This run uses the IHP SG13G2 PDK with a modified .lib file. The gates' delay, capacitance and power values were changed, so the results differ from those of the original IHP SG13G2. The other PDK files (.lef, .gds, wire RC) are unchanged.

--- src/rtl/rfblackwidow_mem_req_sched_pkg.sv ---
// rtl/rfblackwidow_mem_req_sched_pkg.sv - memory request types, size codes and byte-select helper
//
// Shared by the request queue and the memory request scheduler.
//   mem_request_t : queue head entry (tid, func, sz, adr, dat)
//   mem_func_e    : MR_LOAD (sign-extend), MR_LOADZ (zero-extend), MR_STORE
//   mem_size_t    : byt/wyde/tetra/octa/penta/deci size codes
//   fn_sel        : contiguous byte-select mask for a size code
package rfblackwidow_mem_req_sched_pkg;

  localparam int AWID = 32;

  typedef enum logic [1:0] {
    MR_LOAD  = 2'd0,
    MR_LOADZ = 2'd1,
    MR_STORE = 2'd2
  } mem_func_e;

  typedef logic [2:0] mem_size_t;

  localparam mem_size_t SZ_BYT   = 3'd0;  // 1 byte
  localparam mem_size_t SZ_WYDE  = 3'd1;  // 2 bytes
  localparam mem_size_t SZ_TETRA = 3'd2;  // 4 bytes
  localparam mem_size_t SZ_OCTA  = 3'd3;  // 8 bytes
  localparam mem_size_t SZ_PENTA = 3'd4;  // 5 bytes
  localparam mem_size_t SZ_DECI  = 3'd5;  // 10 bytes

  typedef struct packed {
    logic [7:0]      tid;
    mem_func_e       func;
    mem_size_t       sz;
    logic [AWID-1:0] adr;
    logic [127:0]    dat;
  } mem_request_t;

  // Unassigned size codes fall back to an octa access.
  function automatic logic [15:0] fn_sel(input mem_size_t sz);
    logic [15:0] sel;
    case (sz)
      SZ_BYT:   sel = 16'h0001;
      SZ_WYDE:  sel = 16'h0003;
      SZ_TETRA: sel = 16'h000F;
      SZ_PENTA: sel = 16'h001F;
      SZ_OCTA:  sel = 16'h00FF;
      SZ_DECI:  sel = 16'h03FF;
      default:  sel = 16'h00FF;
    endcase
    return sel;
  endfunction

endpackage

--- src/rtl/rfblackwidow_mem_req_sched_if.sv ---
// rtl/rfblackwidow_mem_req_sched_if.sv - 128-bit data bus between scheduler and memory
//
// master: cyc, stb, we, sel[15:0], adr[AWID-1:0], dato[127:0] out; ack, err, dati[127:0] in
// slave : mirror image of master
interface rfblackwidow_mem_req_sched_if;
  import rfblackwidow_mem_req_sched_pkg::*;

  logic            cyc;
  logic            stb;
  logic            we;
  logic [15:0]     sel;
  logic [AWID-1:0] adr;
  logic [127:0]    dato;
  logic            ack;
  logic            err;
  logic [127:0]    dati;

  modport master (
    output cyc, stb, we, sel, adr, dato,
    input  ack, err, dati
  );

  modport slave (
    input  cyc, stb, we, sel, adr, dato,
    output ack, err, dati
  );

endinterface

--- src/rtl/rfblackwidow_mem_req_sched_load_align.sv ---
// rtl/rfblackwidow_mem_req_sched_load_align.sv - load data alignment and extension
//
// Purely combinational.
//   data[255:0]   : {hi, lo} bus read data of the (possibly split) access
//   ofs[3:0]      : byte offset of the request within its 16-byte block
//   sz, func      : size code and load kind
//   result[127:0] : data shifted down to byte 0, masked to the access size,
//                   sign-extended for MR_LOAD, zero-extended otherwise
module rfblackwidow_mem_req_sched_load_align
  import rfblackwidow_mem_req_sched_pkg::*;
(
  input  logic [255:0] data,
  input  logic [3:0]   ofs,
  input  mem_size_t    sz,
  input  mem_func_e    func,
  output logic [127:0] result
);

  logic [127:0] raw;
  logic [127:0] bmask;
  logic [15:0]  bsel;
  logic         sign;

  always_comb begin
    raw   = 128'(data >> {ofs, 3'b000});
    bsel  = fn_sel(sz);
    bmask = '0;
    sign  = 1'b0;
    for (int i = 0; i < 16; i++) begin
      bmask[i*8 +: 8] = {8{bsel[i]}};
      // Last selected lane wins, i.e. the most significant byte of the access.
      if (bsel[i]) sign = raw[i*8+7];
    end
    result = raw & bmask;
    if (func == MR_LOAD && sign) result = result | ~bmask;
  end

endmodule

--- src/rtl/rfblackwidow_mem_req_sched.sv ---
// rtl/rfblackwidow_mem_req_sched.sv - memory request scheduler: queue head -> bus -> response
//
// Ports:
//   clk, rst                 : clock, synchronous active-high reset
//   q_valid, q_req, q_rd     : queue head and one-cycle pop pulse
//   bus (master)             : 128-bit data bus; accesses crossing a 16-byte
//                              boundary take two back-to-back bus cycles
//   resp_v, resp_rdy         : response handshake, fields held until accepted
//   resp_tid, resp_dat, resp_err : completed tid, aligned load data, bus error/timeout
module rfblackwidow_mem_req_sched
  import rfblackwidow_mem_req_sched_pkg::*;
#(
  parameter logic [7:0] TMO = 8'd255
)(
  input  logic         clk,
  input  logic         rst,
  input  logic         q_valid,
  input  mem_request_t q_req,
  output logic         q_rd,
  rfblackwidow_mem_req_sched_if.master bus,
  output logic         resp_v,
  input  logic         resp_rdy,
  output logic [7:0]   resp_tid,
  output logic [127:0] resp_dat,
  output logic         resp_err
);

  typedef enum logic [1:0] {IDLE, ACC1, ACC2, RESP} state_e;

  state_e          state, state_nxt;
  mem_request_t    req;
  logic [31:0]     sel32, sel32_in;
  logic            split;
  logic [127:0]    lo, hi, load_dat;
  logic            err_r;
  logic [7:0]      tmo_cnt;
  logic [255:0]    st_shift;
  logic [AWID-1:0] blk_adr;
  logic            in_acc;
  logic            acc_fail;

  assign sel32_in = {16'h0, fn_sel(q_req.sz)} << q_req.adr[3:0];
  assign st_shift = {128'h0, req.dat} << {req.adr[3:0], 3'b000};
  assign blk_adr  = {req.adr[AWID-1:4], 4'h0};
  assign in_acc   = (state == ACC1) || (state == ACC2);
  // err beats a simultaneous ack; an ack on the last allowed cycle beats the timeout.
  assign acc_fail = in_acc && (bus.err || (!bus.ack && tmo_cnt == TMO));

  rfblackwidow_mem_req_sched_load_align u_load_align (
    .data   ({hi, lo}),
    .ofs    (req.adr[3:0]),
    .sz     (req.sz),
    .func   (req.func),
    .result (load_dat)
  );

  always_ff @(posedge clk) begin
    if (rst) state <= IDLE;
    else     state <= state_nxt;
  end

  always_comb begin
    state_nxt = state;
    q_rd      = 1'b0;
    bus.cyc   = 1'b0;
    bus.stb   = 1'b0;
    bus.we    = 1'b0;
    bus.sel   = '0;
    bus.adr   = '0;
    bus.dato  = '0;
    resp_v    = 1'b0;
    resp_tid  = '0;
    resp_dat  = '0;
    resp_err  = 1'b0;
    case (state)
      IDLE: begin
        // Gated by rst so the queue never advances during reset.
        if (q_valid && !rst) begin
          q_rd      = 1'b1;
          state_nxt = ACC1;
        end
      end
      ACC1: begin
        bus.cyc  = 1'b1;
        bus.stb  = 1'b1;
        bus.we   = (req.func == MR_STORE);
        bus.adr  = blk_adr;
        bus.sel  = sel32[15:0];
        bus.dato = st_shift[127:0];
        if (acc_fail)     state_nxt = RESP;
        else if (bus.ack) state_nxt = split ? ACC2 : RESP;
      end
      ACC2: begin
        bus.cyc  = 1'b1;
        bus.stb  = 1'b1;
        bus.we   = (req.func == MR_STORE);
        bus.adr  = blk_adr + AWID'(16);
        bus.sel  = sel32[31:16];
        bus.dato = st_shift[255:128];
        if (acc_fail || bus.ack) state_nxt = RESP;
      end
      RESP: begin
        resp_v   = 1'b1;
        resp_tid = req.tid;
        resp_dat = (err_r || req.func == MR_STORE) ? '0 : load_dat;
        resp_err = err_r;
        if (resp_rdy) state_nxt = IDLE;
      end
      default: state_nxt = IDLE;
    endcase
  end

  always_ff @(posedge clk) begin
    if (rst) begin
      req     <= '0;
      sel32   <= '0;
      split   <= 1'b0;
      lo      <= '0;
      hi      <= '0;
      err_r   <= 1'b0;
      tmo_cnt <= '0;
    end else begin
      case (state)
        IDLE: begin
          if (q_valid) begin
            req     <= q_req;
            sel32   <= sel32_in;
            split   <= |sel32_in[31:16];
            lo      <= '0;
            hi      <= '0;
            err_r   <= 1'b0;
            tmo_cnt <= '0;
          end
        end
        ACC1, ACC2: begin
          if (acc_fail) begin
            err_r <= 1'b1;
          end else if (bus.ack) begin
            if (state == ACC1) lo <= bus.dati;
            else               hi <= bus.dati;
            tmo_cnt <= '0;  // fresh budget for the second access
          end else begin
            tmo_cnt <= tmo_cnt + 8'd1;
          end
        end
        default: ;
      endcase
    end
  end

endmodule

--- src/flat_wrapper.sv ---
// flat-port wrapper written by rule: the top's interface ports become plain ports
module rfblackwidow_mem_req_sched_flat import rfblackwidow_mem_req_sched_pkg::*;
#(
  parameter logic [7:0] TMO = 8'd255
)
  (clk, rst, q_valid, q_req, q_rd, resp_v, resp_rdy, resp_tid, resp_dat, resp_err, bus_cyc, bus_stb, bus_we, bus_sel, bus_adr, bus_dato, bus_ack, bus_err, bus_dati);
  rfblackwidow_mem_req_sched_if bus_i ();
  input  logic clk;
  input  logic rst;
  input  logic q_valid;
  input  mem_request_t q_req;
  output logic q_rd;
  output logic resp_v;
  input  logic resp_rdy;
  output logic [7:0] resp_tid;
  output logic [127:0] resp_dat;
  output logic resp_err;
  output wire logic [$bits(bus_i.cyc)-1:0] bus_cyc;
  output wire logic [$bits(bus_i.stb)-1:0] bus_stb;
  output wire logic [$bits(bus_i.we)-1:0] bus_we;
  output wire logic [$bits(bus_i.sel)-1:0] bus_sel;
  output wire logic [$bits(bus_i.adr)-1:0] bus_adr;
  output wire logic [$bits(bus_i.dato)-1:0] bus_dato;
  input wire logic [$bits(bus_i.ack)-1:0] bus_ack;
  input wire logic [$bits(bus_i.err)-1:0] bus_err;
  input wire logic [$bits(bus_i.dati)-1:0] bus_dati;
  assign bus_cyc = bus_i.cyc;
  assign bus_stb = bus_i.stb;
  assign bus_we = bus_i.we;
  assign bus_sel = bus_i.sel;
  assign bus_adr = bus_i.adr;
  assign bus_dato = bus_i.dato;
  assign bus_i.ack = bus_ack;
  assign bus_i.err = bus_err;
  assign bus_i.dati = bus_dati;
  rfblackwidow_mem_req_sched #(.TMO(TMO)) u_core (.clk(clk), .rst(rst), .q_valid(q_valid), .q_req(q_req), .q_rd(q_rd), .bus(bus_i), .resp_v(resp_v), .resp_rdy(resp_rdy), .resp_tid(resp_tid), .resp_dat(resp_dat), .resp_err(resp_err));
endmodule
--- config.mk ---
export PLATFORM = ihp-sg13g2
export DESIGN_NAME = rfblackwidow_mem_req_sched_flat
export DESIGN_NICKNAME = d
export VERILOG_FILES = /design/src/rtl/rfblackwidow_mem_req_sched_pkg.sv /design/src/rtl/rfblackwidow_mem_req_sched_if.sv /design/src/rtl/rfblackwidow_mem_req_sched_load_align.sv /design/src/rtl/rfblackwidow_mem_req_sched.sv /design/src/flat_wrapper.sv
export SDC_FILE = /design/constraint.sdc
export NUM_CORES = 2
export LEC_CHECK = 0
export BUFFER_PORTS_ARGS = -buffer_cell sg13g2_buf_2
export CAP_MARGIN = 20
export CORE_MARGIN = 25
export CORE_UTILIZATION = 53
export CTS_CLUSTER_SIZE = 6
export DETAILED_ROUTE_END_ITERATION = 16
export GPL_TIMING_DRIVEN = 0
export LIB_FILES = /design/modified/sg13g2_stdcell_typ_1p20V_25C.lib
export MAX_ROUTING_LAYER = Metal4
export PLACE_DENSITY = 0.81
export REMOVE_ABC_BUFFERS = 1
export SETUP_SLACK_MARGIN = 0.05
export SLEW_MARGIN = 20
export SYNTH_ARGS = -nofsm -noshare
export SYNTH_HDL_FRONTEND = slang
export SYNTH_HIERARCHICAL = 1
export SYNTH_SLANG_ARGS = --single-unit
--- constraint.sdc ---
create_clock -name clk -period 1.9 [get_ports clk]
set_input_delay 0.38 -clock clk [delete_from_list [all_inputs] [get_ports clk]]
set_output_delay 0.38 -clock clk [all_outputs]
set_load 0.05 [all_outputs]
--- ihp-sg13g2_excerpts/config.mk ---
# Some lines of ihp-sg13g2/config.mk
# The design's config.mk overrides what is set with ?=.
export DONT_USE_CELLS += \
sg13g2_lgcp_1 \
sg13g2_sighold \
sg13g2_slgcp_1 \
sg13g2_dfrbp_2
export IO_PLACER_V ?= Metal2
export IO_PLACER_H ?= Metal3
export MIN_ROUTING_LAYER    ?= Metal2
export MAX_ROUTING_LAYER    ?= Metal5
--- ihp-sg13g2_excerpts/tech.lef ---
# Some lines of ihp-sg13g2/lef/sg13g2_tech.lef
LAYER Metal1
  TYPE ROUTING ;
  DIRECTION HORIZONTAL ;
  PITCH 0.42 ;
  WIDTH 0.16 ;
END Metal1
LAYER Metal2
  TYPE ROUTING ;
  DIRECTION VERTICAL ;
  PITCH 0.48 ;
  WIDTH 0.20 ;
END Metal2
LAYER Metal3
  TYPE ROUTING ;
  DIRECTION HORIZONTAL ;
  PITCH 0.42 ;
  WIDTH 0.20 ;
END Metal3
LAYER Metal4
  TYPE ROUTING ;
  DIRECTION VERTICAL ;
  PITCH 0.48 ;
  WIDTH 0.20 ;
END Metal4
LAYER Metal5
  TYPE ROUTING ;
  DIRECTION HORIZONTAL ;
  PITCH 0.42 ;
  WIDTH 0.20 ;
END Metal5
# Some lines of ihp-sg13g2/lef/sg13g2_stdcell.lef
SITE CoreSite
  CLASS CORE ;
  SIZE 0.48 BY 3.78 ;
END CoreSite
--- ihp-sg13g2_excerpts/setRC.tcl ---
# Some lines of ihp-sg13g2/setRC.tcl
# kohm/um and pF/um, for estimates until the routed wires are extracted.
set_layer_rc -layer Metal2 -resistance 2.53519E-03 -capacitance 1.69121E-04
set_layer_rc -layer Metal3 -resistance 1.54329E-03 -capacitance 1.82832E-04
set_layer_rc -layer Metal4 -resistance 6.31424E-04 -capacitance 1.66454E-04
set_layer_rc -layer Metal5 -resistance 6.84051E-04 -capacitance 8.57431E-05
set_wire_rc -signal -resistance 2.07259E-03 -capacitance 1.73072E-04
set_wire_rc -clock -resistance 2.48603E-03 -capacitance 1.44812E-04
--- ihp-sg13g2_excerpts/modified/cells.lib ---
/* modified .lib (not the original values) */
/* Excerpt of the modified library that the flow read. Cells: for some kinds of gate, the type with
   the most total area after synthesis. It also covers part of the worst setup path after layout.
   Some of that path's arcs have their delay table, with only the index points near the path's slews
   and loads. Further tables are examples, with their first few index points only. Other cells,
   attributes and tables are omitted. */
/* /design/modified/sg13g2_stdcell_typ_1p20V_25C.lib (modified) */
library (sg13g2_stdcell_typ_1p20V_25C) {
  delay_model : table_lookup;
  capacitive_load_unit (1,pf);
  leakage_power_unit : "1pW";
  time_unit : "1ns";
  voltage_unit : "1V";
  input_threshold_pct_fall : 50;
  input_threshold_pct_rise : 50;
  nom_voltage : 1.2;
  output_threshold_pct_fall : 50;
  output_threshold_pct_rise : 50;
  slew_lower_threshold_pct_fall : 20;
  slew_lower_threshold_pct_rise : 20;
  slew_upper_threshold_pct_fall : 80;
  slew_upper_threshold_pct_rise : 80;
  power_lut_template (POWER_7x7ds1) {
    variable_1 : input_transition_time;
    variable_2 : total_output_net_capacitance;
  }
  lu_table_template (TIMING_DELAY_7x7ds1) {
    variable_1 : input_net_transition;
    variable_2 : total_output_net_capacitance;
  }
  power_lut_template (passive_POWER_7x1ds1) {
    variable_1 : input_transition_time;
  }
  cell (sg13g2_a21oi_1) {
    area : 9.072;
    cell_leakage_power : 73.2653;
    pin (Y) {
      direction : "output";
      function : "!((A1*A2)+B1)";
      timing () {
        related_pin : "A1";
        timing_sense : negative_unate;
        timing_type : combinational;
        cell_rise (TIMING_DELAY_7x7ds1) {
          index_1 ("0.0186, 0.0966");
          index_2 ("0.001, 0.0234, 0.039");
          values ( \
            "0.0333062, 0.126879, 0.190803", \
            "0.0515799, 0.149925, 0.214149" \
          );
        }
      }
    }
    pin (A1) {
      direction : "input";
      capacitance : 0.00316462;
      rise_capacitance : 0.00313522;
      fall_capacitance : 0.00319402;
    }
    pin (A2) {
      direction : "input";
      capacitance : 0.00320196;
      rise_capacitance : 0.00325061;
      fall_capacitance : 0.00315332;
    }
    pin (B1) {
      direction : "input";
      capacitance : 0.0030222;
      rise_capacitance : 0.00309624;
      fall_capacitance : 0.00294818;
    }
  }
  cell (sg13g2_and2_1) {
    area : 9.072;
    cell_leakage_power : 94.9509;
    pin (X) {
      direction : "output";
      function : "(A*B)";
      timing () {
        related_pin : "A";
        timing_sense : positive_unate;
        timing_type : combinational;
        cell_fall (TIMING_DELAY_7x7ds1) {
          index_1 ("0.0186, 0.0966");
          index_2 ("0.001, 0.0234");
          values ( \
            "0.0513063, 0.102191", \
            "0.0818431, 0.133997" \
          );
        }
      }
    }
    pin (A) {
      direction : "input";
      capacitance : 0.00223745;
      rise_capacitance : 0.00223905;
      fall_capacitance : 0.00223585;
    }
    pin (B) {
      direction : "input";
      capacitance : 0.00223179;
      rise_capacitance : 0.00227876;
      fall_capacitance : 0.00218481;
    }
  }
  cell (sg13g2_buf_1) {
    area : 7.2576;
    cell_leakage_power : 152.237;
    pin (X) {
      direction : "output";
      function : "A";
    }
    pin (A) {
      direction : "input";
      capacitance : 0.00289714;
      rise_capacitance : 0.00293469;
      fall_capacitance : 0.00285958;
    }
  }
  cell (sg13g2_buf_16) {
    area : 45.36;
    pin (X) {
      direction : "output";
      function : "A";
      timing () {
        related_pin : "A";
        timing_sense : positive_unate;
        timing_type : combinational;
        cell_rise (TIMING_DELAY_7x7ds1) {
          index_1 ("0.0186, 0.0966");
          index_2 ("0.001, 0.3744");
          values ( \
            "0.0369399, 0.0857617", \
            "0.0617826, 0.111392" \
          );
        }
      }
    }
    pin (A) {
      direction : "input";
      capacitance : 0.0218239;
      rise_capacitance : 0.0221898;
      fall_capacitance : 0.0214579;
    }
  }
  cell (sg13g2_dfrbpq_1) {
    area : 48.9888;
    cell_leakage_power : 444.149;
    pin (Q) {
      direction : "output";
      function : "IQ";
    }
    pin (CLK) {
      direction : "input";
      capacitance : 0.00376676;
      rise_capacitance : 0.00403832;
      fall_capacitance : 0.00344995;
      internal_power () {
        rise_power (passive_POWER_7x1ds1) {
          index_1 ("0.0186, 0.0966");
          values ( \
            "0.00629668, 0.00607648" \
          );
        }
      }
    }
    pin (D) {
      direction : "input";
      capacitance : 0.00193068;
      rise_capacitance : 0.00191696;
      fall_capacitance : 0.00194442;
    }
    pin (RESET_B) {
      direction : "input";
      capacitance : 0.00691786;
      rise_capacitance : 0.00693136;
      fall_capacitance : 0.0069066;
    }
    ff (IQ,IQN) {
      clear : "RESET_B'";
      clocked_on : "CLK";
      next_state : "D";
    }
  }
  cell (sg13g2_dfrbpq_2) {
    area : 50.8032;
    pin (Q) {
      direction : "output";
      function : "IQ";
      timing () {
        related_pin : "CLK";
        timing_sense : non_unate;
        timing_type : rising_edge;
        cell_rise (TIMING_DELAY_7x7ds1) {
          index_1 ("0.0186, 0.0966");
          index_2 ("0.001, 0.0468");
          values ( \
            "0.0870891, 0.124407", \
            "0.106615, 0.143928" \
          );
        }
      }
    }
    pin (CLK) {
      direction : "input";
      capacitance : 0.00377952;
      rise_capacitance : 0.00405154;
      fall_capacitance : 0.00346217;
    }
    pin (D) {
      direction : "input";
      capacitance : 0.00193566;
      rise_capacitance : 0.00192213;
      fall_capacitance : 0.00194921;
    }
    pin (RESET_B) {
      direction : "input";
      capacitance : 0.00697778;
      rise_capacitance : 0.00699187;
      fall_capacitance : 0.00696604;
    }
    ff (IQ,IQN) {
      clear : "RESET_B'";
      clocked_on : "CLK";
      next_state : "D";
    }
  }
  cell (sg13g2_inv_1) {
    area : 5.4432;
    cell_leakage_power : 51.0326;
    pin (Y) {
      direction : "output";
      function : "!(A)";
      timing () {
        related_pin : "A";
        timing_sense : negative_unate;
        timing_type : combinational;
        cell_rise (TIMING_DELAY_7x7ds1) {
          index_1 ("0.0186, 0.0966");
          index_2 ("0.001, 0.0234");
          values ( \
            "0.0156292, 0.0645216", \
            "0.0302734, 0.096808" \
          );
        }
      }
    }
    pin (A) {
      direction : "input";
      capacitance : 0.00349829;
      rise_capacitance : 0.00356142;
      fall_capacitance : 0.00343517;
    }
  }
  cell (sg13g2_mux2_1) {
    area : 18.144;
    cell_leakage_power : 275.9;
    pin (X) {
      direction : "output";
      function : "(!S*A0)+(S*A1)";
      internal_power () {
        related_pin : "S";
        rise_power (POWER_7x7ds1) {
          index_1 ("0.0186, 0.0966, 0.174");
          index_2 ("0.001, 0.0234");
          values ( \
            "0.0061722, 0.00643101", \
            "0.00611009, 0.00635578", \
            "0.00608888, 0.00628642" \
          );
        }
      }
    }
    pin (A0) {
      direction : "input";
      capacitance : 0.00328105;
      rise_capacitance : 0.00333115;
      fall_capacitance : 0.00323093;
    }
    pin (A1) {
      direction : "input";
      capacitance : 0.00340384;
      rise_capacitance : 0.00345374;
      fall_capacitance : 0.00335394;
    }
    pin (S) {
      direction : "input";
      capacitance : 0.00595937;
      rise_capacitance : 0.00601398;
      fall_capacitance : 0.00590476;
    }
  }
  cell (sg13g2_mux4_1) {
    area : 38.1024;
    pin (X) {
      direction : "output";
      function : "(A0*(!S0*!S1))+(A1*(S0*!S1))+(A2*(!S0*S1))+(A3*(S0*S1))";
      timing () {
        related_pin : "A0";
        timing_sense : positive_unate;
        timing_type : combinational;
        cell_fall (TIMING_DELAY_7x7ds1) {
          index_1 ("0.0186, 0.0966, 0.174");
          index_2 ("0.001, 0.0234, 0.039");
          values ( \
            "0.128086, 0.191357, 0.223104", \
            "0.153598, 0.217178, 0.248582", \
            "0.173482, 0.237533, 0.269042" \
          );
        }
      }
    }
    pin (A0) {
      direction : "input";
      capacitance : 0.00328323;
      rise_capacitance : 0.00333454;
      fall_capacitance : 0.00323193;
    }
    pin (A1) {
      direction : "input";
      capacitance : 0.00325649;
      rise_capacitance : 0.00330465;
      fall_capacitance : 0.00320835;
    }
    pin (A2) {
      direction : "input";
      capacitance : 0.00328164;
      rise_capacitance : 0.0033309;
      fall_capacitance : 0.00323237;
    }
    pin (A3) {
      direction : "input";
      capacitance : 0.00335452;
      rise_capacitance : 0.0034024;
      fall_capacitance : 0.00330662;
    }
    pin (S0) {
      direction : "input";
      capacitance : 0.00973356;
      rise_capacitance : 0.0116002;
      fall_capacitance : 0.00786694;
    }
    pin (S1) {
      direction : "input";
      capacitance : 0.0059213;
      rise_capacitance : 0.00598649;
      fall_capacitance : 0.0058561;
    }
  }
  cell (sg13g2_nand2_1) {
    area : 7.2576;
    cell_leakage_power : 53.6221;
    pin (Y) {
      direction : "output";
      function : "!(A*B)";
      internal_power () {
        related_pin : "B";
        rise_power (POWER_7x7ds1) {
          index_1 ("0.0186, 0.0966, 0.174");
          index_2 ("0.001, 0.0234, 0.039");
          values ( \
            "0.00109335, 0.00117604, 0.00116221", \
            "0.00100784, 0.00109974, 0.00110265", \
            "0.00107305, 0.00106518, 0.00108598" \
          );
        }
      }
    }
    pin (A) {
      direction : "input";
      capacitance : 0.00288593;
      rise_capacitance : 0.00292764;
      fall_capacitance : 0.00284422;
    }
    pin (B) {
      direction : "input";
      capacitance : 0.00297812;
      rise_capacitance : 0.00309603;
      fall_capacitance : 0.0028602;
    }
  }
  cell (sg13g2_nand2_2) {
    area : 10.8864;
    pin (Y) {
      direction : "output";
      function : "!(A*B)";
      timing () {
        related_pin : "A";
        timing_sense : negative_unate;
        timing_type : combinational;
        cell_rise (TIMING_DELAY_7x7ds1) {
          index_1 ("0.0186, 0.0966, 0.174");
          index_2 ("0.001, 0.0468");
          values ( \
            "0.0139025, 0.0589513", \
            "0.0265009, 0.0879594", \
            "0.0325882, 0.110815" \
          );
        }
      }
    }
    pin (A) {
      direction : "input";
      capacitance : 0.00559162;
      rise_capacitance : 0.00568422;
      fall_capacitance : 0.00549903;
    }
    pin (B) {
      direction : "input";
      capacitance : 0.00571313;
      rise_capacitance : 0.00595231;
      fall_capacitance : 0.00547395;
    }
  }
  cell (sg13g2_nor2_1) {
    area : 7.2576;
    cell_leakage_power : 76.2896;
    pin (Y) {
      direction : "output";
      function : "!(A+B)";
      timing () {
        related_pin : "A";
        timing_sense : negative_unate;
        timing_type : combinational;
        cell_rise (TIMING_DELAY_7x7ds1) {
          index_1 ("0.0186, 0.0966, 0.174");
          index_2 ("0.001, 0.0234");
          values ( \
            "0.0385921, 0.159084", \
            "0.0603618, 0.187717", \
            "0.0721906, 0.2127" \
          );
        }
      }
    }
    pin (A) {
      direction : "input";
      capacitance : 0.00301027;
      rise_capacitance : 0.00298206;
      fall_capacitance : 0.00303849;
    }
    pin (B) {
      direction : "input";
      capacitance : 0.00288987;
      rise_capacitance : 0.00296284;
      fall_capacitance : 0.00281689;
    }
  }
  cell (sg13g2_o21ai_1) {
    area : 9.072;
    cell_leakage_power : 100.046;
    pin (Y) {
      direction : "output";
      function : "!((A1+A2)*B1)";
      timing () {
        related_pin : "A1";
        timing_sense : negative_unate;
        timing_type : combinational;
        cell_rise (TIMING_DELAY_7x7ds1) {
          index_1 ("0.0186, 0.0966");
          index_2 ("0.001, 0.0234");
          values ( \
            "0.05481, 0.183374", \
            "0.0781856, 0.209946" \
          );
        }
      }
    }
    pin (A1) {
      direction : "input";
      capacitance : 0.00306811;
      rise_capacitance : 0.0031524;
      fall_capacitance : 0.00298382;
    }
    pin (A2) {
      direction : "input";
      capacitance : 0.00303995;
      rise_capacitance : 0.00321006;
      fall_capacitance : 0.00286983;
    }
    pin (B1) {
      direction : "input";
      capacitance : 0.00292076;
      rise_capacitance : 0.00300265;
      fall_capacitance : 0.00283887;
    }
  }
  cell (sg13g2_or2_1) {
    area : 9.072;
    cell_leakage_power : 106.852;
    pin (X) {
      direction : "output";
      function : "(A+B)";
    }
    pin (A) {
      direction : "input";
      capacitance : 0.0025675;
      rise_capacitance : 0.00255767;
      fall_capacitance : 0.00257732;
    }
    pin (B) {
      direction : "input";
      capacitance : 0.002389;
      rise_capacitance : 0.00244292;
      fall_capacitance : 0.00233508;
    }
  }
  cell (sg13g2_or4_1) {
    area : 14.5152;
    pin (X) {
      direction : "output";
      function : "(A+B+C+D)";
      timing () {
        related_pin : "D";
        timing_sense : positive_unate;
        timing_type : combinational;
        cell_fall (TIMING_DELAY_7x7ds1) {
          index_1 ("0.0186, 0.0966");
          index_2 ("0.001, 0.0234, 0.039");
          values ( \
            "0.133681, 0.216067, 0.255868", \
            "0.158247, 0.240969, 0.28041" \
          );
        }
      }
    }
    pin (A) {
      direction : "input";
      capacitance : 0.00269136;
      rise_capacitance : 0.00270506;
      fall_capacitance : 0.00267767;
    }
    pin (B) {
      direction : "input";
      capacitance : 0.00259704;
      rise_capacitance : 0.00263354;
      fall_capacitance : 0.00256054;
    }
    pin (C) {
      direction : "input";
      capacitance : 0.00256297;
      rise_capacitance : 0.00261598;
      fall_capacitance : 0.00250996;
    }
    pin (D) {
      direction : "input";
      capacitance : 0.00247758;
      rise_capacitance : 0.00258603;
      fall_capacitance : 0.00236913;
    }
  }
  cell (sg13g2_tiehi) {
    area : 7.2576;
    cell_leakage_power : 47.0335;
    pin (L_HI) {
      direction : "output";
      function : "1";
    }
  }
  cell (sg13g2_xnor2_1) {
    area : 14.5152;
    cell_leakage_power : 266.831;
    pin (Y) {
      direction : "output";
      function : "!(A^B)";
      timing () {
        related_pin : "A";
        timing_sense : non_unate;
        timing_type : combinational;
        cell_rise (TIMING_DELAY_7x7ds1) {
          index_1 ("0.0186, 0.0966, 0.174");
          index_2 ("0.001, 0.0234, 0.039");
          values ( \
            "0.0337256, 0.115577, 0.171335", \
            "0.0508014, 0.135521, 0.191505", \
            "0.0614093, 0.152748, 0.209215" \
          );
        }
      }
    }
    pin (A) {
      direction : "input";
      capacitance : 0.00624019;
      rise_capacitance : 0.00627703;
      fall_capacitance : 0.00620335;
    }
    pin (B) {
      direction : "input";
      capacitance : 0.00564802;
      rise_capacitance : 0.00567167;
      fall_capacitance : 0.00562438;
    }
  }
}
(results with the modified .lib)
# Yosys cells after proc, flatten, opt, wreduce, memory -nomap -nowiden
# Cells that the tools add are included.
# W data, S select, Z words.
[totals]
ff_bits = 473
inputBits = 307
out_inout_bits = 318
elab_cells = 120
[op_classes]
add_sub_neg = 2
n_eq_ne = 23
shift = 3
n_mux = 54
n_bitwise = 3
reduce_logical = 23
[op_table]
columns = ["operator", "count"]
rows = [
  ["$mux W128", 10],
  ["$pmux W128 S2", 3],
  ["$shl A128 B7 Y256", 1],
  ["$shr A256 B7 Y128", 1],
  ["$and A128 B128 Y128", 1],
  ["$not A128 Y128", 1],
  ["$or A128 B128 Y128", 1],
  ["$pmux W10 S5", 2],
  ["$pmux W32 S2", 1],
  ["$add A32 B5 Y32 const B", 1],
  ["$mux W8", 4],
  ["$pmux W16 S2", 1],
  ["$shl A10 B4 Y32", 1],
  ["$mux W1", 25],
  ["$pmux W8 S2", 1],
  ["$reduce_or A16 Y1", 1],
  ["$eq A3 B3 Y1 const B", 4],
  ["$mux W2", 5],
  ["$ne A2 B2 Y1 const B", 5],
  ["$reduce_and A5 Y1", 2],
  ["$add A8 B1 Y8 const B", 1],
  ["$eq A8 B8 Y1 const B", 1],
  ["$ne A2 B1 Y1 const B", 4],
  ["$pmux W2 S4", 1],
  ["other kinds (16)", 30],
]

# Logic depth before layout (Yosys ltp)
[logic_depth]
depth_word = 22
mapped_depth = 12
mapped_depth_nobuf = 7

# By module
# Netlist, hierarchy kept.
[modules_own_cells]
columns = ["mod", "n_inst", "cells_each", "area_each_um2", "seq_area_each_um2"]
rows = [
  ["rfblackwidow_mem_req_sched", 1, 3531, 53685.5, 22779.8],
  ["rfblackwidow_mem_req_sched_load_align", 1, 804, 13148.7, 0.0],
]

# Worst setup path after synthesis
# OpenSTA, ideal clock, no wires.
[synth_timing]
path_kind = "register to output"
from = "register u_core/req[129] (netlist bit)"
to = "output port resp_dat[80]"
arrival_ps = 1736
t_required_ps = 1520
setup_slack_ps = -216
stages_incl_launch_ff = 11
path_buffers = 5
path_cell_list = "dfrbpq_1 > buf_16 > buf_4 > buf_2 > buf_2 > buf_2 > mux4_1 > mux2_1 > o21ai_1 > a21oi_1 > and2_1"
[synth_via]
elab_chain_len = 21
elab_cells_between_ends = 23
cone_classes = "shift: 1; mux: 19; bitwise: 2; reduce/logical: 1"
[synth_rtl]
columns = ["item", "line", "text"]
rows = [
  ["from (decl)", "rfblackwidow_mem_req_sched.sv:31", "mem_request_t req;"],
  ["from (signal assigned)", "rfblackwidow_mem_req_sched.sv:126", "req <= q_req;"],
  ["$shr A256 B7 Y128 *", "rfblackwidow_mem_req_sched_load_align.sv:25", "raw = 128'(data >> {ofs, 3'b000});"],
  ["$mux W1 (16 in a row)", "rfblackwidow_mem_req_sched_load_align.sv:32", "if (bsel[i]) sign = raw[i*8+7];"],
  ["$logic_and A1 B1 Y1", "rfblackwidow_mem_req_sched_load_align.sv:35", "if (func == MR_LOAD && sign) result = result | ~bmask;"],
  ["$mux W128 *", "rfblackwidow_mem_req_sched_load_align.sv:35", ""],
  ["named net u_core.load_dat[80]", "rfblackwidow_mem_req_sched.sv:34", "logic [127:0] lo, hi, load_dat;"],
  ["$mux W128 *", "rfblackwidow_mem_req_sched.sv:105", "resp_dat = (err_r || req.func == MR_STORE) ? '0 : load_dat;"],
  ["$mux W128 *", "rfblackwidow_mem_req_sched.sv:75", "case (state)"],
  ["to (decl)", "flat_wrapper.sv:16", "output logic [127:0] resp_dat;"],
]
# Mark *: on every way through the listed nets, which the timed path passes. The rest lies on a longest branch.

# Worst setup path after layout
[layout_timing]
from = "register u_core/req[129] (netlist bit)"
to = "output port resp_dat[41]"
# The elaborated chain is that of the path after synthesis.

# Use of the excerpt's cells after synthesis
[synth_cell_usage]
columns = ["cell", "count", "total_area_um2"]
rows = [
  ["dfrbpq_1", 465, 22779.8],
  ["mux2_1", 512, 9289.7],
  ["mux4_1", 181, 6896.5],
  ["nand2_1", 852, 6183.5],
  ["a21oi_1", 516, 4681.2],
  ["buf_1", 264, 1916.0],
  ["and2_1", 185, 1678.3],
  ["o21ai_1", 119, 1079.6],
  ["nor2_1", 115, 834.6],
  ["xnor2_1", 21, 304.8],
  ["inv_1", 53, 288.5],
  ["or2_1", 25, 226.8],
  ["buf_16", 3, 136.1],
  ["or4_1", 7, 101.6],
  ["nand2_2", 1, 10.9],
  ["tiehi", 1, 7.3],
  ["other types (26)", 1015, 10419.0],
  ["total", 4335, 66834.1],
]

# Cell delays on the worst setup path of the routed design
# Extracted parasitics: loads include the wires, and delays are computed at the effective capacitance, not at the whole load.
[layout_launch]
path_kind = "register to output"
launch_clock_arrival_ns = 0.2235
[layout_arcs]
columns = ["cell", "arc", "edges", "wire_delay_in_ns", "in_slew_ns", "fanout", "output_load_pF", "arc_delay_ns"]
rows = [
  ["dfrbpq_2", "CLK to Q", "rise to rise", 0.0000, 0.0150, 2, 0.0311, 0.1102],
  ["buf_8", "A to X", "rise to rise", 0.0012, 0.0385, 2, 0.0274, 0.0500],
  ["buf_16", "A to X", "rise to rise", 0.0001, 0.0180, 2, 0.0302, 0.0405],
  ["buf_16", "A to X", "rise to rise", 0.0006, 0.0140, 2, 0.0296, 0.0391],
  ["buf_16", "A to X", "rise to rise", 0.0005, 0.0138, 3, 0.0660, 0.0430],
  ["buf_16", "A to X", "rise to rise", 0.0030, 0.0198, 7, 0.0536, 0.0440],
  ["buf_1", "A to X", "rise to rise", 0.0007, 0.0175, 1, 0.0076, 0.0451],
  ["mux2_1", "S to X", "rise to fall", 0.0001, 0.0260, 1, 0.0120, 0.1394],
  ["mux4_1", "A0 to X", "fall to fall", 0.0003, 0.0484, 2, 0.0197, 0.1903],
  ["and2_1", "A to X", "fall to fall", 0.0005, 0.0742, 1, 0.0048, 0.0818],
  ["or4_1", "D to X", "fall to fall", 0.0000, 0.0241, 2, 0.0129, 0.1789],
  ["buf_2", "A to X", "fall to fall", 0.0002, 0.0693, 1, 0.0076, 0.0617],
  ["nand2_2", "A to Y", "fall to rise", 0.0001, 0.0173, 3, 0.0223, 0.0344],
  ["buf_2", "A to X", "rise to rise", 0.0002, 0.0472, 1, 0.0134, 0.0586],
  ["buf_8", "A to X", "rise to rise", 0.0002, 0.0255, 2, 0.0386, 0.0486],
  ["buf_8", "A to X", "rise to rise", 0.0009, 0.0209, 6, 0.0420, 0.0481],
  ["buf_8", "A to X", "rise to rise", 0.0003, 0.0218, 6, 0.0457, 0.0493],
  ["buf_8", "A to X", "rise to rise", 0.0004, 0.0230, 8, 0.0371, 0.0474],
  ["nand3_1", "B to Y", "rise to fall", 0.0006, 0.0204, 1, 0.0126, 0.0843],
  ["and2_2", "A to X", "fall to fall", 0.0002, 0.0834, 1, 0.0227, 0.1200],
  ["buf_8", "A to X", "fall to fall", 0.0006, 0.0452, 1, 0.0608, 0.0631],
]
[layout_capture]
arrival_ns = 1.8137
t_required_ns = 1.5200
setup_slack_ns = -0.2937

(results with the modified .lib)
==> metrics.md <==
| Metric | Value |
|---|---|
| Status | `finished with violations` |
| Failing checks | `fanout limit, setup timing` |
| CTS tree | `built` |
| DR iter-0 viols | `4827` |
| Power Density | `298.6 nW/µm²` |
| Buf/Inv on CP | `13` |
| Cell count of the worst reg-to-reg path | `10` |
| Wl on Metal2 | `95.05 mm` |
| Rel. slew slack | `83.83%` |
| Delay-heaviest family, CP | `buffers and inverters` |
| CTS buffer count | `86` |
| Placed cell area | `70730 µm²` |
| Leakage | `2696 nW` |
| VDD IR-drop max | `0.01016 V` |
| Filler instances | `5021` |
| RSZ-0062 raised after global routing | `yes` |
| Buffers on Ports | `620` |
| R2R Path End | `u_core/lo[100]` |
| Max-Cap Viols | `0` |
| Nets | `5749` |
| Critical-path cell list | `buf_8 > buf_16 > buf_16 > buf_16 > buf_16 > buf_1 > mux2_1 > mux4_1 > and2_1 > or4_1 > buf_2 > nand2_2 > buf_2 > buf_8 > buf_8 > buf_8 > buf_8 > nand3_1 > and2_2 > buf_8` |
| Design area | `81700 µm²` |
| GRT Total Usage | `23.51%` |
| First-pass GRT wire length | `300.5 mm` |
| Peak Freq | `0.4559 GHz` |
| WP data required | `1.52 ns` |
| Final Hold Fails | `0` |
| Period utilization | `115.5%` |
| Crit-path most repeated cell | `buf_8` |
| Synthesized area | `62510 µm²` |
| Final Max Tran Viols | `0` |
| Clk root buf | `buf_16` |
| Largest net degree at the start of global routing | `17` |
| Pre-CTS setup slack | `-1.201 ns` |
| Crit end category | `primary output` |
| Syn-to-layout area delta | `30.70%` |
| Wire per inst | `40.59 µm` |
| Hold Crit Depth | `2` |
| Clock Latency Late Sink | `0.23 ns` |
| Antenna violations before repair | `3` |
| Syn Inst Count | `4091` |
| Clk pwr share | `45.3%` |
| CP arrival | `1.81 ns` |
| FF-to-FF setup slack | `0.39 ns` |
| Drt drc | `0` |
| Placed Cells | `5213` |
| Final min period | `2.194 ns` |
| Vias in the first global route | `36103` |
| Net Sw Power | `8.176 mW` |
| Setup TNS | `-24.84 ns` |
| Share of post-route cells with drive strength above 1 | `21.77%` |
| Worst hold path class | `reg -> reg` |
| Overflow after GRT | `0` |
| DPL Wire Length | `162.4 mm` |
| Total number of H-tree levels | `4` |
| Reg2reg start | `u_core/state[0]` |
| CTS max path bufs | `3` |
| WHS | `0.1589 ns` |
| Worst-path fanout max | `8` |
| Die Height | `393.4 µm` |
| Critical path class | `reg -> out` |
| Metal4 wire len | `31.40 mm` |
| Hold Crit Endpoint | `u_core/sel32[15]` |
| Ys Warns | `5` |
| Non-Filler Instances | `5454` |
| Pre-antenna DRT Iters | `8` |
| Hold wc startpoint | `u_core/sel32[15]` |
| Routed length on Metal3 | `94.92 mm` |
| CORE AREA | `116600 µm²` |
| Max-fanout violation count | `1` |
| Sw Share | `33.51%` |
| Clock transition at path regs | `0.02 ns` |
| Setup Skew | `0.01155 ns` |
| I/O Pins | `625` |
| # setup viols final | `121` |
| Die footprint | `154800 µm²` |
| Final GP Congestion | `0.8108` |
| Type of origin of the critical path | `register` |
| Worst-Margin Slew | `0.4054 ns` |
| Vias per Instance | `7.308` |
| Top Layer Used | `Metal4` |
| ANT nets after route | `0` |
| Internal | `16.22 mW` |
| Vias post-DR | `39860` |
| Syn Area/Cell | `15.28 µm²` |
| Slowest cell on the critical path | `mux4_1` |
| Sequential power share | `30.6%` |
| Crit path largest cell delay | `0.19 ns` |
| Starting Density | `53.62%` |
| Die width | `393.4 µm` |
| Total wire length | `221.4 mm` |
| Row cnt | `90` |
| Setup ws final | `-0.2937 ns` |
| Clk sink count | `409` |
| Gate power share | `24.1%` |
| # Taps | `0` |
cell type report:
class | count | area, µm² | share of cell area, %
tie cells | 413 | 2997 | 3.669
inverters | 53 | 303.0 | 0.3709
multi-input cells | 3111 | 37860 | 46.34
clock buffers | 97 | 4400 | 5.385
flip-flops and latches | 409 | 20050 | 24.53
clock inverters | 2 | 16.33 | 0.01999
repair buffers | 1368 | 16070 | 19.67
diodes | 1 | 5.443 | 0.006662
stage by stage:
stage,utilization [%],power (mW)
6_report,70.07,24.40
5_1_grt,70.07,25.01
4_1_cts,68.05,23.76
3_5_place_dp,60.67,12.35
3_3_place_gp,56.89,12.81
2_1_floorplan,-,11.03
cells in the final DEF, fill, tap and decap left out, types with 131 or more instances in the layout:
cell        n
mux2_1    496
buf_1     457
buf_16    131
buf_4     190
a22oi_1   173
buf_2     534
buf_8     153
nand3_1   318
dfrbpq_1  404
mux4_1    181
a21oi_1   450
tiehi     409
nand2_1   776
worst min-delay path: cells and delay by family, from the launching register on:
kind            cells  cell delay (ns)
simple gates        1             0.02
compound gates      1             0.03
flops               1             0.09
power by group through the flow:
stage	sequential (mW)	combinational (mW)	clock [mW]
2_1_floorplan	7.60	3.43	0
3_3_place_gp	7.80	5.01	0
3_5_place_dp	7.46	4.88	0
4_1_cts	7.44	5.34	11.0
5_1_grt	7.51	6.15	11.4
6_report	7.47	5.88	11.0
sequential cells by signal, summed over array words and instances (netlist names):
name            cells
u_core/lo         128
u_core/blk_adr     28
u_core/hi          72
u_core/tmo_cnt      8
u_core/sel32       25
u_core/err_r        1
u_core/req        145
u_core/state        2
metal layers:
metal   vias to the layer above  global-route usage (%)
Metal5                        -                       -
Metal1                    17252                       -
Metal2                    18638                   40.97
Metal4                        0                   2.881
Metal3                     3970                   26.06
what timing repair did:
| item | CTS | global route |
|---|---|---|
| setup buffers | 105 | 40 |
| hold buffers | 0 | 0 |
| setup endpoints to repair | 266 | 266 |
| cloned | 0 | 0 |
| resized for setup | 622 | 329 |
| pin swaps | 78 | 89 |
worst max path at each step:
stage               slack, ns  cells after the start       endpoint            start
global route            -0.37                     22   resp_dat[79]  u_core/req[129]
global placement        -7.09                      8   resp_dat[59]  u_core/req[128]
finish                  -0.29                     20   resp_dat[41]  u_core/req[129]
detailed placement      -1.20                     17   resp_dat[80]  u_core/req[129]
floorplan               -4.72                      7  resp_dat[100]  u_core/req[128]
CTS                     -0.27                     18   resp_dat[51]  u_core/req[129]
(Power assumes the default switching activity.)
